**src/rtl/matrix_op_defs_pkg.sv**
```systemverilog
// rtl/matrix_op_defs_pkg.sv - shared matrix operation types, widths and defaults
package matrix_op_defs_pkg;

  localparam int MATRIX_ADDR_WIDTH         = 12;
  localparam int MATRIX_DATA_WIDTH         = 16;
  localparam int MATRIX_OP_TIMEOUT_DEFAULT = 65536;

  typedef enum logic [2:0] {
    MATRIX_OP_STATUS_SUCCESS     = 3'd0,
    MATRIX_OP_STATUS_ERR_DIM     = 3'd1,
    MATRIX_OP_STATUS_ERR_OP      = 3'd2,
    MATRIX_OP_STATUS_ERR_TIMEOUT = 3'd3
  } matrix_op_status_e;

  typedef enum logic [1:0] {
    MATRIX_OP_SEL_ADD       = 2'd0,
    MATRIX_OP_SEL_MUL       = 2'd1,
    MATRIX_OP_SEL_TRANSPOSE = 2'd2,
    MATRIX_OP_SEL_SCALAR    = 2'd3
  } matrix_op_sel_e;

endpackage

```
**src/rtl/matrix_op_port_mux.sv**
```systemverilog
// rtl/matrix_op_port_mux.sv - routes the selected unit onto the shared BRAM read port and writer
module matrix_op_port_mux
  import matrix_op_defs_pkg::*;
#(
  parameter int NUM_OPS = 4
) (
  input  logic                         grant,
  input  logic [2:0]                   sel,
  input  logic [NUM_OPS-1:0]           op_busy,
  input  matrix_op_status_e            op_status [NUM_OPS],
  input  logic [MATRIX_ADDR_WIDTH-1:0] op_read_addr [NUM_OPS],
  input  logic [NUM_OPS-1:0]           op_write_request,
  input  logic [NUM_OPS-1:0]           op_data_valid,
  input  logic [2:0]                   op_matrix_id [NUM_OPS],
  input  logic [7:0]                   op_actual_rows [NUM_OPS],
  input  logic [7:0]                   op_actual_cols [NUM_OPS],
  input  logic [7:0][7:0]              op_matrix_name [NUM_OPS],
  input  logic [MATRIX_DATA_WIDTH-1:0] op_data_in [NUM_OPS],
  input  logic                         write_ready,
  input  logic                         writer_ready,
  input  logic                         write_done,
  output logic                         sel_busy,
  output matrix_op_status_e            sel_status,
  output logic [MATRIX_ADDR_WIDTH-1:0] read_addr,
  output logic                         write_request,
  output logic [2:0]                   matrix_id,
  output logic [7:0]                   actual_rows,
  output logic [7:0]                   actual_cols,
  output logic [7:0][7:0]              matrix_name,
  output logic [MATRIX_DATA_WIDTH-1:0] data_in,
  output logic                         data_valid,
  output logic [NUM_OPS-1:0]           op_write_ready,
  output logic [NUM_OPS-1:0]           op_writer_ready,
  output logic [NUM_OPS-1:0]           op_write_done
);

  // Loop compare keeps an out-of-range sel (invalid opcode) from indexing past the unit arrays
  always_comb begin
    sel_busy        = 1'b0;
    sel_status      = MATRIX_OP_STATUS_SUCCESS;
    read_addr       = '0;
    write_request   = 1'b0;
    matrix_id       = '0;
    actual_rows     = '0;
    actual_cols     = '0;
    matrix_name     = '0;
    data_in         = '0;
    data_valid      = 1'b0;
    op_write_ready  = '0;
    op_writer_ready = '0;
    op_write_done   = '0;
    for (int i = 0; i < NUM_OPS; i++) begin
      if (sel == 3'(i)) begin
        sel_busy   = op_busy[i];
        sel_status = op_status[i];
        if (grant) begin
          read_addr          = op_read_addr[i];
          write_request      = op_write_request[i];
          matrix_id          = op_matrix_id[i];
          actual_rows        = op_actual_rows[i];
          actual_cols        = op_actual_cols[i];
          matrix_name        = op_matrix_name[i];
          data_in            = op_data_in[i];
          data_valid         = op_data_valid[i];
          op_write_ready[i]  = write_ready;
          op_writer_ready[i] = writer_ready;
          op_write_done[i]   = write_done;
        end
      end
    end
  end

endmodule

```
**src/rtl/matrix_op_dispatcher.sv**
```systemverilog
// rtl/matrix_op_dispatcher.sv - launches one matrix op unit per command and grants it the shared ports
module matrix_op_dispatcher
  import matrix_op_defs_pkg::*;
#(
  parameter int NUM_OPS        = 4,
  parameter int TIMEOUT_CYCLES = MATRIX_OP_TIMEOUT_DEFAULT
) (
  input  logic                         clk,
  input  logic                         rst_n,
  input  logic                         cmd_valid,
  output logic                         cmd_ready,
  input  logic [2:0]                   cmd_op,
  input  logic [2:0]                   cmd_a_id,
  input  logic [2:0]                   cmd_b_id,
  output logic                         busy,
  output logic                         done,
  output matrix_op_status_e            result_status,
  output logic [2:0]                   result_op,
  output logic [NUM_OPS-1:0]           op_start,
  output logic [2:0]                   op_a_id,
  output logic [2:0]                   op_b_id,
  input  logic [NUM_OPS-1:0]           op_busy,
  input  matrix_op_status_e            op_status [NUM_OPS],
  input  logic [MATRIX_ADDR_WIDTH-1:0] op_read_addr [NUM_OPS],
  output logic [MATRIX_ADDR_WIDTH-1:0] read_addr,
  input  logic [NUM_OPS-1:0]           op_write_request,
  input  logic [NUM_OPS-1:0]           op_data_valid,
  input  logic [2:0]                   op_matrix_id [NUM_OPS],
  input  logic [7:0]                   op_actual_rows [NUM_OPS],
  input  logic [7:0]                   op_actual_cols [NUM_OPS],
  input  logic [7:0][7:0]              op_matrix_name [NUM_OPS],
  input  logic [MATRIX_DATA_WIDTH-1:0] op_data_in [NUM_OPS],
  output logic                         write_request,
  output logic [2:0]                   matrix_id,
  output logic [7:0]                   actual_rows,
  output logic [7:0]                   actual_cols,
  output logic [7:0][7:0]              matrix_name,
  output logic [MATRIX_DATA_WIDTH-1:0] data_in,
  output logic                         data_valid,
  input  logic                         write_ready,
  input  logic                         writer_ready,
  input  logic                         write_done,
  output logic [NUM_OPS-1:0]           op_write_ready,
  output logic [NUM_OPS-1:0]           op_writer_ready,
  output logic [NUM_OPS-1:0]           op_write_done
);

  typedef enum logic [2:0] {
    S_IDLE,
    S_LAUNCH,
    S_WAIT_BUSY,
    S_WAIT_DONE,
    S_REPORT
  } state_e;

  localparam int                 CNT_W    = (TIMEOUT_CYCLES > 2) ? $clog2(TIMEOUT_CYCLES) : 1;
  localparam logic [CNT_W-1:0]   CNT_LAST = CNT_W'(TIMEOUT_CYCLES - 1);
  localparam logic [NUM_OPS-1:0] ONE_HOT0 = NUM_OPS'(1);

  state_e            state;
  logic [2:0]        sel;
  logic [CNT_W-1:0]  tcnt;
  logic              grant;
  logic              sel_busy;
  matrix_op_status_e sel_status;

  assign cmd_ready = (state == S_IDLE);
  assign busy      = (state != S_IDLE);
  assign grant     = (state == S_LAUNCH) || (state == S_WAIT_BUSY) || (state == S_WAIT_DONE);

  // Command sequencing; op_start and done are registered so they line up with LAUNCH and REPORT
  always_ff @(posedge clk or negedge rst_n) begin
    if (!rst_n) begin
      state         <= S_IDLE;
      sel           <= '0;
      op_a_id       <= '0;
      op_b_id       <= '0;
      tcnt          <= '0;
      op_start      <= '0;
      done          <= 1'b0;
      result_status <= MATRIX_OP_STATUS_SUCCESS;
      result_op     <= '0;
    end else begin
      op_start <= '0;
      done     <= 1'b0;
      case (state)
        S_IDLE: begin
          if (cmd_valid) begin
            sel     <= cmd_op;
            op_a_id <= cmd_a_id;
            op_b_id <= cmd_b_id;
            if (int'(cmd_op) >= NUM_OPS) begin
              result_status <= MATRIX_OP_STATUS_ERR_OP;
              result_op     <= cmd_op;
              done          <= 1'b1;
              state         <= S_REPORT;
            end else begin
              op_start <= ONE_HOT0 << cmd_op;
              state    <= S_LAUNCH;
            end
          end
        end
        S_LAUNCH: begin
          tcnt  <= '0;
          state <= S_WAIT_BUSY;
        end
        S_WAIT_BUSY: begin
          tcnt <= tcnt + 1'b1;
          if (tcnt == CNT_LAST) begin
            result_status <= MATRIX_OP_STATUS_ERR_TIMEOUT;
            result_op     <= sel;
            done          <= 1'b1;
            state         <= S_REPORT;
          end else if (sel_busy) begin
            state <= S_WAIT_DONE;
          end
        end
        S_WAIT_DONE: begin
          tcnt <= tcnt + 1'b1;
          // Completion is checked first so it wins over a coincident timeout
          if (!sel_busy) begin
            result_status <= sel_status;
            result_op     <= sel;
            done          <= 1'b1;
            state         <= S_REPORT;
          end else if (tcnt == CNT_LAST) begin
            result_status <= MATRIX_OP_STATUS_ERR_TIMEOUT;
            result_op     <= sel;
            done          <= 1'b1;
            state         <= S_REPORT;
          end
        end
        S_REPORT: state <= S_IDLE;
        default:  state <= S_IDLE;
      endcase
    end
  end

  matrix_op_port_mux #(
    .NUM_OPS(NUM_OPS)
  ) u_port_mux (
    .grant           (grant),
    .sel             (sel),
    .op_busy         (op_busy),
    .op_status       (op_status),
    .op_read_addr    (op_read_addr),
    .op_write_request(op_write_request),
    .op_data_valid   (op_data_valid),
    .op_matrix_id    (op_matrix_id),
    .op_actual_rows  (op_actual_rows),
    .op_actual_cols  (op_actual_cols),
    .op_matrix_name  (op_matrix_name),
    .op_data_in      (op_data_in),
    .write_ready     (write_ready),
    .writer_ready    (writer_ready),
    .write_done      (write_done),
    .sel_busy        (sel_busy),
    .sel_status      (sel_status),
    .read_addr       (read_addr),
    .write_request   (write_request),
    .matrix_id       (matrix_id),
    .actual_rows     (actual_rows),
    .actual_cols     (actual_cols),
    .matrix_name     (matrix_name),
    .data_in         (data_in),
    .data_valid      (data_valid),
    .op_write_ready  (op_write_ready),
    .op_writer_ready (op_writer_ready),
    .op_write_done   (op_write_done)
  );

endmodule

```
**config.mk**
```make
export PLATFORM = ihp-sg13g2
export DESIGN_NAME = matrix_op_dispatcher
export DESIGN_NICKNAME = d
export VERILOG_FILES = /design/src/rtl/matrix_op_defs_pkg.sv /design/src/rtl/matrix_op_port_mux.sv /design/src/rtl/matrix_op_dispatcher.sv
export SDC_FILE = /design/constraint.sdc
export NUM_CORES = 1
export LEC_CHECK = 0
export BUFFER_PORTS_ARGS = -buffer_cell sg13g2_buf_2
export CORE_AREA = 20 20 196 199
export CTS_CLUSTER_SIZE = 8
export DETAILED_ROUTE_END_ITERATION = 8
export DIE_AREA = 0 0 216 219
export PLACE_DENSITY_LB_ADDON = 0.1
export REMOVE_ABC_BUFFERS = 1
export SLEW_MARGIN = 20
export SYNTH_ARGS = -nofsm -noshare
export SYNTH_HDL_FRONTEND = slang
export SYNTH_SLANG_ARGS = --single-unit
```
**constraint.sdc**
```tcl
create_clock -name clk -period 2.45 [get_ports clk]
set_input_delay 0.1225 -clock clk [delete_from_list [all_inputs] [get_ports clk]]
set_output_delay 0.1225 -clock clk [all_outputs]
set_load 0.01 [all_outputs]
```
Yosys cells after proc, flatten, opt, wreduce, memory -nomap -nowiden
Cells that the tools add are included.

Add/subtract/negate cells: 1. Multipliers: 0. Div/mod/pow operators: 0. $lt $le $gt $ge: 1. Equal/unequal tests: 11. Shifts and indexed selects: 1. Mux-type cells: 113. Bitwise gates (word level): 0. Reductions and logical operators: 11.

Operators with widths (number): 64-bit 2-to-1 mux (8); 16-bit 2-to-1 mux (8); 8-bit 2-to-1 mux (16); 12-bit 2-to-1 mux (8); 3-bit 2-to-1 mux (26); 1-bit 2-to-1 mux (39); 16-bit one-hot mux with 2 select lines (1); 3-bit one-hot mux with 3 select lines (2); 16-bit by 1-bit adder with 16-bit output, second input constant (1); 16-bit == test, second input constant (1); 3-bit by 2-bit == test with 1-bit output, second input constant (4); 4-bit 2-to-1 mux (3); 3-bit one-hot mux with 4 select lines (1); 3-bit by 1-bit == test with 1-bit output, second input constant (2); 3-bit logical NOT (2); 3-bit by 2-bit inequality test with 1-bit output, second input constant (2); 3-bit AND reduction (2); 3-bit nonzero test (2); 1-bit by 3-bit left shift with 4-bit output, first input constant (1); 3-bit greater-or-equal comparator, second input constant (1); 1-bit one-hot mux with 3 select lines (1); 1-bit logical OR (2); 2-bit by 1-bit inequality test with 1-bit output, second input constant (1); 2-bit inequality test, second input constant (1); 3 further kinds (3).

Flip-flop bits (word level): 39. Latch bits: 0. Memory bits (writable): 0. Bits in read-only memories: 0. Input bits: 483. Output and inout port bits: 144. Word-level logic and storage cells: 147. Memories kept: 0.

Longest topological paths before layout
Gate-level depths: netlist of the first run.

Word-level depth: 11. Mapped depth: 8. Mapped depth without buffers: 5.

Cells and area by module
Synthesis of the first run repeated with hierarchy kept, for this count alone.

Cell total of the unflattened synthesis: 847. Area total of the unflattened synthesis: 10879.0 sq um.

By module, submodules not included: matrix_op_port_mux (instances 1, cells each 659, area each 7566.0 sq um, sequential area each 0.0 sq um); matrix_op_dispatcher (instances 1, cells each 188, area each 3313.0 sq um, sequential area each 1910.6 sq um).

Worst setup path after synthesis of the first run
No wires, ideal clock.

Kind: flip-flop to flip-flop. From: reg tcnt[3]. To: reg tcnt[13]. Library setup time: 0.119 ns. Data arrival time: 1.061 ns. Data required time: 2.331 ns. Path slack: 1.270 ns. Stages on the path, launching flop included: 7. Path buffers: 1. Period minus slack after synthesis: 1.180 ns. Path through: dfrbpq_1 nand4_1 buf_4 nor4_2 nand3_1 a21o_1 a21o_1.

Word-level cells in the longest chain between the ends: 2.

Ends and longest elaborated chain: start, declared (RTL line matrix_op_dispatcher.sv:62) `logic [CNT_W-1:0] tcnt;`; start signal, assigned (RTL line matrix_op_dispatcher.sv:108) `tcnt <= tcnt + 1'b1;`; start signal, assigned (RTL line matrix_op_dispatcher.sv:119) `tcnt <= tcnt + 1'b1;`; 16-bit by 1-bit adder with 16-bit output (RTL line matrix_op_dispatcher.sv:108, matrix_op_dispatcher.sv:119); 16-bit one-hot mux with 2 select lines (RTL line matrix_op_dispatcher.sv:86) `case (state)`.

Every way passes these cells. A chain may end at the register's enable or synchronous reset.

==> results of run 1 <==
logic make-up (layout without fill, tap and decap cells):
kind of cell,count (synthesis),in the layout,synth area share [%]
buffers and inverters,100,767,10.2
AO/OA/AOI/OAI,396,396,51.7
XOR/XNOR,3,3,0.555
multiplexers,10,10,3.08
AND/OR/NAND/NOR,91,91,10.2
flip-flops,39,39,24.4
area by class of cell:
type                            instances  area share (%)
Clock buffer                            9            1.53
Clock inverter                          1          0.0392
Inverter                               19           0.744
Multi-Input combinational cell        500            37.0
Sequential cell                        39            13.8
Timing Repair Buffer                  738            46.9
cells in the final DEF, fill, tap and decap left out, types with 10 or more instances in the layout:
master / n
nor2_1: 21
dfrbpq_1: 39
o21ai_1: 28
nand3_1: 11
a21oi_1: 124
a21o_1: 10
nand2_1: 26
inv_1: 20
buf_1: 102
a22oi_1: 231
buf_2: 635
state kept, by name, indices dropped and copies added, names as in the netlist:
register / cells
op_b_id: 3
sel: 3
result_status: 3
state: 3
op_a_id: 3
result_op: 3
tcnt: 16
op_start: 4
done: 1
worst max-delay path, stage by stage, from the launching register on:
cell and delay [ns]:
dfrbpq_1 0.19, buf_1 0.19, inv_1 0.13, nor3_1 0.17, buf_1 0.17, buf_1 0.19
buf_1 0.20, buf_1 0.21, a22oi_1 0.10, a21oi_1 0.09, buf_2 0.12
power groups by stage:
| stage | sequential [mW] | clock [mW] | combinational (mW) |
|---|---|---|---|
| 6_report | 1.19 | 0.440 | 4.23 |
| 4_1_cts | 1.19 | 0.449 | 4.21 |
| 3_3_place_gp | 1.19 | 0 | 4.23 |
| 2_1_floorplan | 1.23 | 0 | 2.34 |
| 5_1_grt | 1.21 | 0.473 | 4.57 |
| 3_5_place_dp | 1.19 | 0 | 4.20 |
final timing paths:
path                                  start          endpoint  slack, ns  cells past startpoint
setup / recovery                     sel[1]   matrix_name[45]       0.42                     10
min in group asynchronous             rst_n        op_b_id[1]       0.20                      1
max in group asynchronous             rst_n          tcnt[10]       1.71                      3
hold reg to reg            result_status[1]  result_status[1]       0.31                      2
hold / removal                    cmd_op[1]       op_start[0]       0.10                      2
setup reg to reg                     sel[0]      result_op[0]       0.83                      5
metrics by stage:
step / instances / hold slack (ns)
detailed placement: 1296 / 0.279
finish: 1306 / 0.104
CTS: 1306 / 0.0929
floorplan: 558 / 0.182
global placement: 1296 / 0.279
global route: 1306 / 0.0964
metal layers:
layer   track usage (%)  part of all wire (%)  vias up
Metal5            0.181                  0.49        -
Metal4            0.855                   6.2       18
Metal3             24.7                    46      356
Metal1                -                     -     3898
Metal2             35.5                    47     4023
==> out/qor.yml, run 1 <==
place:
  gp_congestion: 0.785
  dp_hpwl_microns: 50400
  pre_cts_ws_ns: 0.636
  dpl-instance-area_sq_mm: 0.0137
  place.port_buffers: 626
timing:
  finalSetupViolations: 0
  finalMaxSlewViolations: 0
  rsz0062_at_grt: "false"
  tightestPinTransition_ns: 0.478
  fin_setup_tns_ns: 0
  finalHoldViolations: 0
  finClkSkew_ns: 0.00490
  setup_ws_ns: 0.417
  period_share_pct: 83.0
  fin_crit_ns: 2.03
  drv_fanout: 0
  max_freq_ghz: 0.492
  slew_headroom_pct: 80.9
synthesis:
  synth-warning-count: 1
  synth_area_leaders: "a22oi_1, dfrbpq_1, a21oi_1"
  synthTopCellsByCount: "a22oi_1, a21oi_1, buf_1, dfrbpq_1, buf_2"
  ys_types: 29
  synth_top_area_share_pct: 31.9
  synth_chip_area_sq_mm: 0.00785
  syn_area_sq_mm: 0.00785
  postSynthCellCount: 639
  synth_most_common_cell: "a22oi_1"
  synth-main-ff-cell: "dfrbpq_1"
  ys_seq_area_share_pct: 24.4
  postSynthAreaPerCell_sq_um: 12.3
  ys_seq_elements: 39
  synth.largest_area_cell: "a22oi_1"
critical_path:
  critical_path_class: "flop to output port"
  worstSetupStartpointType: "flop"
  required_ns: 2.33
  critPathMaxFanout: 8
  cp-end-kind: "output port"
  cp.arrival_ns: 1.91
clock_network:
  ctsHoldBuffers: 0
  cts_tree: "built"
  cts_root_buf: "buf_8"
  htreeDepth: 3
  cts_buffers: 9
  clk_latency_ns: 0.17
  cts_resized: 0
  cts_setup_buffers: 0
  clockBufferDepth: 2
  clk_pin_slew_ns: 0.03
  clkSinkCount: 39
power_and_ir_drop:
  ir_worst_vdd_uv: 8300
  design_power_total_mw: 5.85
  swShare_pct: 47.4
  pwr-share-seq_pct: 20.2
  p_clk_share_pct: 7.5
  power_density_mw_per_mm2: 421
  p_comb_share_pct: 72.2
  power.switching_mw: 2.78
  p_int_mw: 3.08
  p_leak_nw: 1110
final_layout:
  fin_util_pct: 45.5
  multi_input_area_sq_mm: 0.00515
  ff_latch_area_sq_mm: 0.00191
  diodes: 0
  fin_area_sq_mm: 0.0139
  drive_gt1_share_pct: 49.6
  synthToLayoutAreaGrowth_pct: 76.9
  fillCellCount: 2040
  fin_nets: 1790
route:
  metal2_length_microns: 26600
  wl_metal3_microns: 25700
  firstDrtPassIters: 4
  wl_per_cell_microns: 42.9
  drt_iter0_markers: 563
  wirelength_microns: 56100
  route.antenna.remaining_nets: 0
  dr_total_vias: 8295
  drc: 0
  via_per_inst: 6.35
  dr_wl_metal4_microns: 3450
floorplan:
  die_h_microns: 219
  initial_core_util_pct: 25.7
  core_sq_mm: 0.0305
  io_pins: 627
  tapCellCount: 0
  die_area_sq_mm: 0.0473
  rows: 46
  die_x_microns: 216
global_route:
  grt_antenna_before_repair: 0
  grt_pass1_vias: 8298
  track_usage_pct: 15.0
  grt_max_degree: 9
  grt_pass1_wl_microns: 74700
  globalRouteOverflowTotal: 0
run:
  drv_cap: 0
outcome:
  outcome: "completed"
min_path:
  hp-class: "input port to flop"
No activity file was read; power rests on OpenSTA's default activity.
==> run 2: changes to the inputs <==
Settings changed: CORE_AREA 20 20 196 199 to 20 20 193 196, DIE_AREA 0 0 216 219 to 0 0 213 216.
Clock period 2.45 ns to 2.13 ns, I/O delays scaled along.
==> run 2 against run 1 <==
Compared with the run above:
- core utilization increased by 2.0 points
- worst hold slack got worse by 0.014 ns
- global-route usage increased by 0.59 points
- register-to-register slack got worse by 0.23 ns
- critical path depth decreased by 2
- wire length increased by 0.91%
- sequential share of layout area decreased by 0.070 points
- combinational power increased by 17%
- cell count increased by 0.46%
- clock skew decreased by 0.00060 ns
- worst setup slack got worse by 0.13 ns
- count of clock-buffer cells in the layout unchanged
- highest routed layer unchanged
- largest power group unchanged
- critical path type unchanged
==> out/qor.yml, run 2 (synthesis gave the netlist of run 1 again) <==
final_layout:
  synthToLayoutAreaGrowth_pct: 77.8
  top_register: "tcnt"
  fillCellCount: 1927
  final_cell_mix: "buf_2, a22oi_1, a21oi_1, buf_1, dfrbpq_1"
  fin_nets: 1796
  fin_cells: 1312
  largest_register_ffs: 16
  layout_commonest_cell: "buf_2"
  drive_gt1_share_pct: 49.5
  reg.largest.list: "tcnt x16, op_start x4"
  diodes: 0
clock_network:
  cts_tree: "built"
  cts_root_buf: "buf_8"
  clockBufferDepth: 2
  cts_setup_buffers: 0
  clkSinkCount: 39
  cts_buffers: 9
  clk_pin_slew_ns: 0.03
  cts_resized: 0
  ctsHoldBuffers: 0
  htreeDepth: 3
  clk_latency_ns: 0.17
timing:
  setup_ws_ns: 0.283
  finalSetupViolations: 0
  tightestPinTransition_ns: 0.406
  finalMaxSlewViolations: 0
  whs_ns: 0.0906
  finalHoldViolations: 0
  finClkSkew_ns: 0.00431
  rsz0062_at_grt: "false"
  max_freq_ghz: 0.541
  slew_headroom_pct: 83.8
  fin_crit_ns: 1.85
  drv_fanout: 0
  fin_setup_tns_ns: 0
  period_share_pct: 86.7
route:
  wl_metal3_microns: 27400
  route.antenna.remaining_nets: 0
  drt_iter0_markers: 657
  firstDrtPassIters: 5
  via_per_inst: 6.40
  wl_per_cell_microns: 43.1
  drc: 0
  dr_wl_metal4_microns: 3290
  wirelength_microns: 56600
  metal2_length_microns: 25700
  dr_total_vias: 8400
floorplan:
  tapCellCount: 0
  die_area_sq_mm: 0.0460
  die_x_microns: 213
  io_pins: 627
  initial_core_util_pct: 26.7
  rows: 45
  die_h_microns: 216
  core_sq_mm: 0.0294
global_route:
  grt_pass1_wl_microns: 75300
  globalRouteOverflowTotal: 0
  grt_pass1_vias: 8427
  track_usage_pct: 15.6
  grt_antenna_before_repair: 0
  grt_max_degree: 9
critical_path:
  slowest_stage: "nor3_1"
  cp_common_cell: "buf_1"
  cpPeakStageDelay_ns: 0.23
  critical_path_class: "flop to output port"
  required_ns: 2.02
  critPathMaxFanout: 8
  crit_family: "buffers and inverters"
  cp-end-kind: "output port"
  cp.arrival_ns: 1.74
  crit_chain: "buf_1 -> nor3_1 -> buf_2 -> buf_1 -> buf_1 -> a22oi_1 -> a21oi_1 -> buf_2"
  worstSetupStartpointType: "flop"
  crit_buf_inv: 5
run:
  drv_cap: 0
power_and_ir_drop:
  p_leak_nw: 1040
  ir_worst_vdd_uv: 11800
  design_power_total_mw: 6.79
  power_density_mw_per_mm2: 486
place:
  dp_hpwl_microns: 51300
  gp_congestion: 0.797
  pre_cts_ws_ns: 0.460
  place.port_buffers: 626
  dp.cells: 1302
outcome:
  outcome: "completed"
min_path:
  hp-class: "input port to flop"
## run 2: cell types whose count changed in the layout (fill, tap and decap cells not counted), sizes merged
cell / before / now
buf: 747 / 753
## run 2: area by class of cell
| class | count | area [sq um] | area share (%) |
|---|---|---|---|
| clock buffer | 9 | 212 | 1.52 |
| clock inverter | 1 | 5.44 | 0.0390 |
| inverter | 19 | 103 | 0.741 |
| multi-input combinational | 500 | 5150 | 36.9 |
| sequential | 39 | 1910 | 13.7 |
| timing repair buffer | 744 | 6590 | 47.2 |
## run 2: worst paths after layout
check | start | endpoint | slack, ns | depth (start not counted)
setup / recovery | sel[2] | matrix_id[1] | 0.28 | 8
hold / removal | cmd_op[1] | op_start[0] | 0.09 | 2
setup reg to reg | sel[0] | result_op[0] | 0.60 | 5
hold reg to reg | result_status[1] | result_status[1] | 0.31 | 2
max in group asynchronous | rst_n | tcnt[6] | 1.42 | 3
min in group asynchronous | rst_n | result_op[1] | 0.16 | 1
## run 2: routing by layer
layer / share of wire [%] / up-vias / track usage, %
Metal5: 0.41 / - / 0.205
Metal2: 45 / 4103 / 35.0
Metal4: 5.8 / 12 / 0.917
Metal1: - / 3914 / -
Metal3: 48 / 371 / 26.9
## run 2: power breakdown
group	switching [mW]	internal [mW]
combinational	2.93	2.00
sequential	0.0904	1.27
clock	0.188	0.311
total	3.21	3.58
## run 2: through the flow
step           util (%)  area, sq um
2_1_floorplan         -         7160
3_3_place_gp       46.8        13700
3_5_place_dp       46.8        13700
4_1_cts            47.5        14000
5_1_grt            47.5        14000
6_report           47.5        14000
==> run 3: changes to the inputs <==
Settings changed: RECOVER_POWER set to 100.
==> run 3 against run 2 <==
Compared with the run above:
- combinational power shrank 6.3%
- core utilization fell by 1.0 points
- cell count stayed put
- flip-flop and latch count did not move
- total power is 4.6% lower
- critical endpoint is now matrix_name[16]
- wire length about the same
- count of clock-buffer cells in the layout stayed put
- sequential share of layout area grew 0.30 points
- critical path depth grew 1
- clock power about the same
- first-iteration DRC count fell by 15%
- worst hold slack gained 0.00051 ns
==> out/qor.yml, run 3 (synthesis gave the netlist of run 1 again) <==
run:
  drv_cap: 0
clock_network:
  cts_setup_buffers: 0
  ctsHoldBuffers: 0
  clkSinkCount: 39
  cts_root_buf: "buf_8"
  cts_buffers: 9
  clk_pin_slew_ns: 0.03
  clockBufferDepth: 2
  htreeDepth: 3
  clk_latency_ns: 0.17
  cts_tree: "built"
  cts_resized: 0
final_layout:
  synthToLayoutAreaGrowth_pct: 73.9
  layout_commonest_cell: "buf_2"
  fillCellCount: 2004
  fin_nets: 1796
  fin_area_sq_mm: 0.0137
  drive_gt1_share_pct: 38.5
  top_register: "tcnt"
  fin_util_pct: 46.5
  reg.largest.list: "tcnt x16, op_start x4"
  final_cell_mix: "buf_2, buf_1, a22oi_1, a21oi_1, dfrbpq_1"
  largest_register_ffs: 16
  diodes: 0
  fin_cells: 1312
critical_path:
  critPathMaxFanout: 8
  crit_buf_inv: 5
  crit_family: "buffers and inverters"
  rrSetupSlack_ns: 0.43
  cp.arrival_ns: 1.77
  critical_path_class: "flop to output port"
  required_ns: 2.02
  slowest_stage: "and2_1"
  rr_worst_depth: 5
  cp_num_cells: 9
  crit_chain: "buf_1 -> nor2_1 -> and2_1 -> buf_8 -> buf_1 -> buf_1 -> a22oi_1 -> a21oi_1 -> buf_1"
  cp_common_cell: "buf_1"
  cpPeakStageDelay_ns: 0.25
  cp-end-kind: "output port"
  worstSetupStartpointType: "flop"
power_and_ir_drop:
  p_clk_share_pct: 7.7
  p_int_mw: 3.30
  pwr-share-seq_pct: 21.0
  power.switching_mw: 3.17
  design_power_total_mw: 6.48
  ir_worst_vdd_uv: 9800
  power_density_mw_per_mm2: 474
  p_leak_nw: 1040
  p_comb_share_pct: 71.3
  swShare_pct: 49.0
place:
  gp_congestion: 0.797
  dp_hpwl_microns: 51300
  dp.cells: 1302
  place.port_buffers: 626
  pre_cts_ws_ns: 0.460
  dpl-instance-area_sq_mm: 0.0137
min_path:
  hp-class: "input port to flop"
  holdPathStages: 2
floorplan:
  die_x_microns: 213
  rows: 45
  initial_core_util_pct: 26.7
  die_area_sq_mm: 0.0460
  tapCellCount: 0
  core_sq_mm: 0.0294
  die_h_microns: 216
  io_pins: 627
timing:
  finClkSkew_ns: 0.00429
  rsz0062_at_grt: "false"
  setup_ws_ns: 0.258
  max_freq_ghz: 0.534
  finalMaxSlewViolations: 0
  period_share_pct: 87.9
  tightestPinTransition_ns: 0.677
  fin_setup_tns_ns: 0
  drv_fanout: 0
  whs_ns: 0.0911
  finalHoldViolations: 0
  finalSetupViolations: 0
  slew_headroom_pct: 73.0
  fin_crit_ns: 1.87
route:
  drc: 0
  firstDrtPassIters: 5
  wl_per_cell_microns: 43.1
  wirelength_microns: 56600
  drt_iter0_markers: 557
  route.antenna.remaining_nets: 0
  dr_total_vias: 8470
  via_per_inst: 6.46
global_route:
  globalRouteOverflowTotal: 0
  grt_antenna_before_repair: 0
  track_usage_pct: 15.6
  grt_pass1_wl_microns: 75300
  grt_pass1_vias: 8427
  grt_max_degree: 9
outcome:
  outcome: "completed"
run 3: cell count changes in the layout (fill, tap and decap cells not counted):
cell    change
nor3_2      -1
buf_2     -141
nor4_1      +2
buf_8       -1
nor3_1      +1
buf_1     +142
nor4_2      -2
run 3: path summary, 6_finish.rpt:
check,startpoint,end
setup / recovery,sel[2],matrix_name[16]
hold / removal,cmd_op[1],op_start[0]
setup reg to reg,tcnt[2],tcnt[13]
hold reg to reg,result_op[1],result_op[1]
max in group asynchronous,rst_n,tcnt[6]
min in group asynchronous,rst_n,result_op[1]
run 3: metal layers:
metal	track usage [%]	wire length [microns]	up-vias
Metal1	-	-	3914
Metal2	35.0	24800	4138
Metal3	26.9	27600	398
Metal4	0.917	3960	20
Metal5	0.205	275	-
run 3: final cells by class:
cell class | instances | area (sq um) | share of cell area, %
Multi-Input combinational cell | 500 | 5120 | 37.5
Clock buffer | 9 | 212 | 1.55
Sequential cell | 39 | 1910 | 14.0
Clock inverter | 1 | 5.44 | 0.0398
Inverter | 19 | 103 | 0.757
Timing Repair Buffer | 744 | 6310 | 46.2
run 3: power groups by stage:
stage / sequential [mW] / combinational (mW) / clock (mW)
finish: 1.36 / 4.62 / 0.500
global route: 1.38 / 5.04 / 0.544
CTS: 1.36 / 4.89 / 0.511
detailed placement: 1.37 / 4.87 / 0
global placement: 1.37 / 4.91 / 0
floorplan: 1.41 / 2.54 / 0
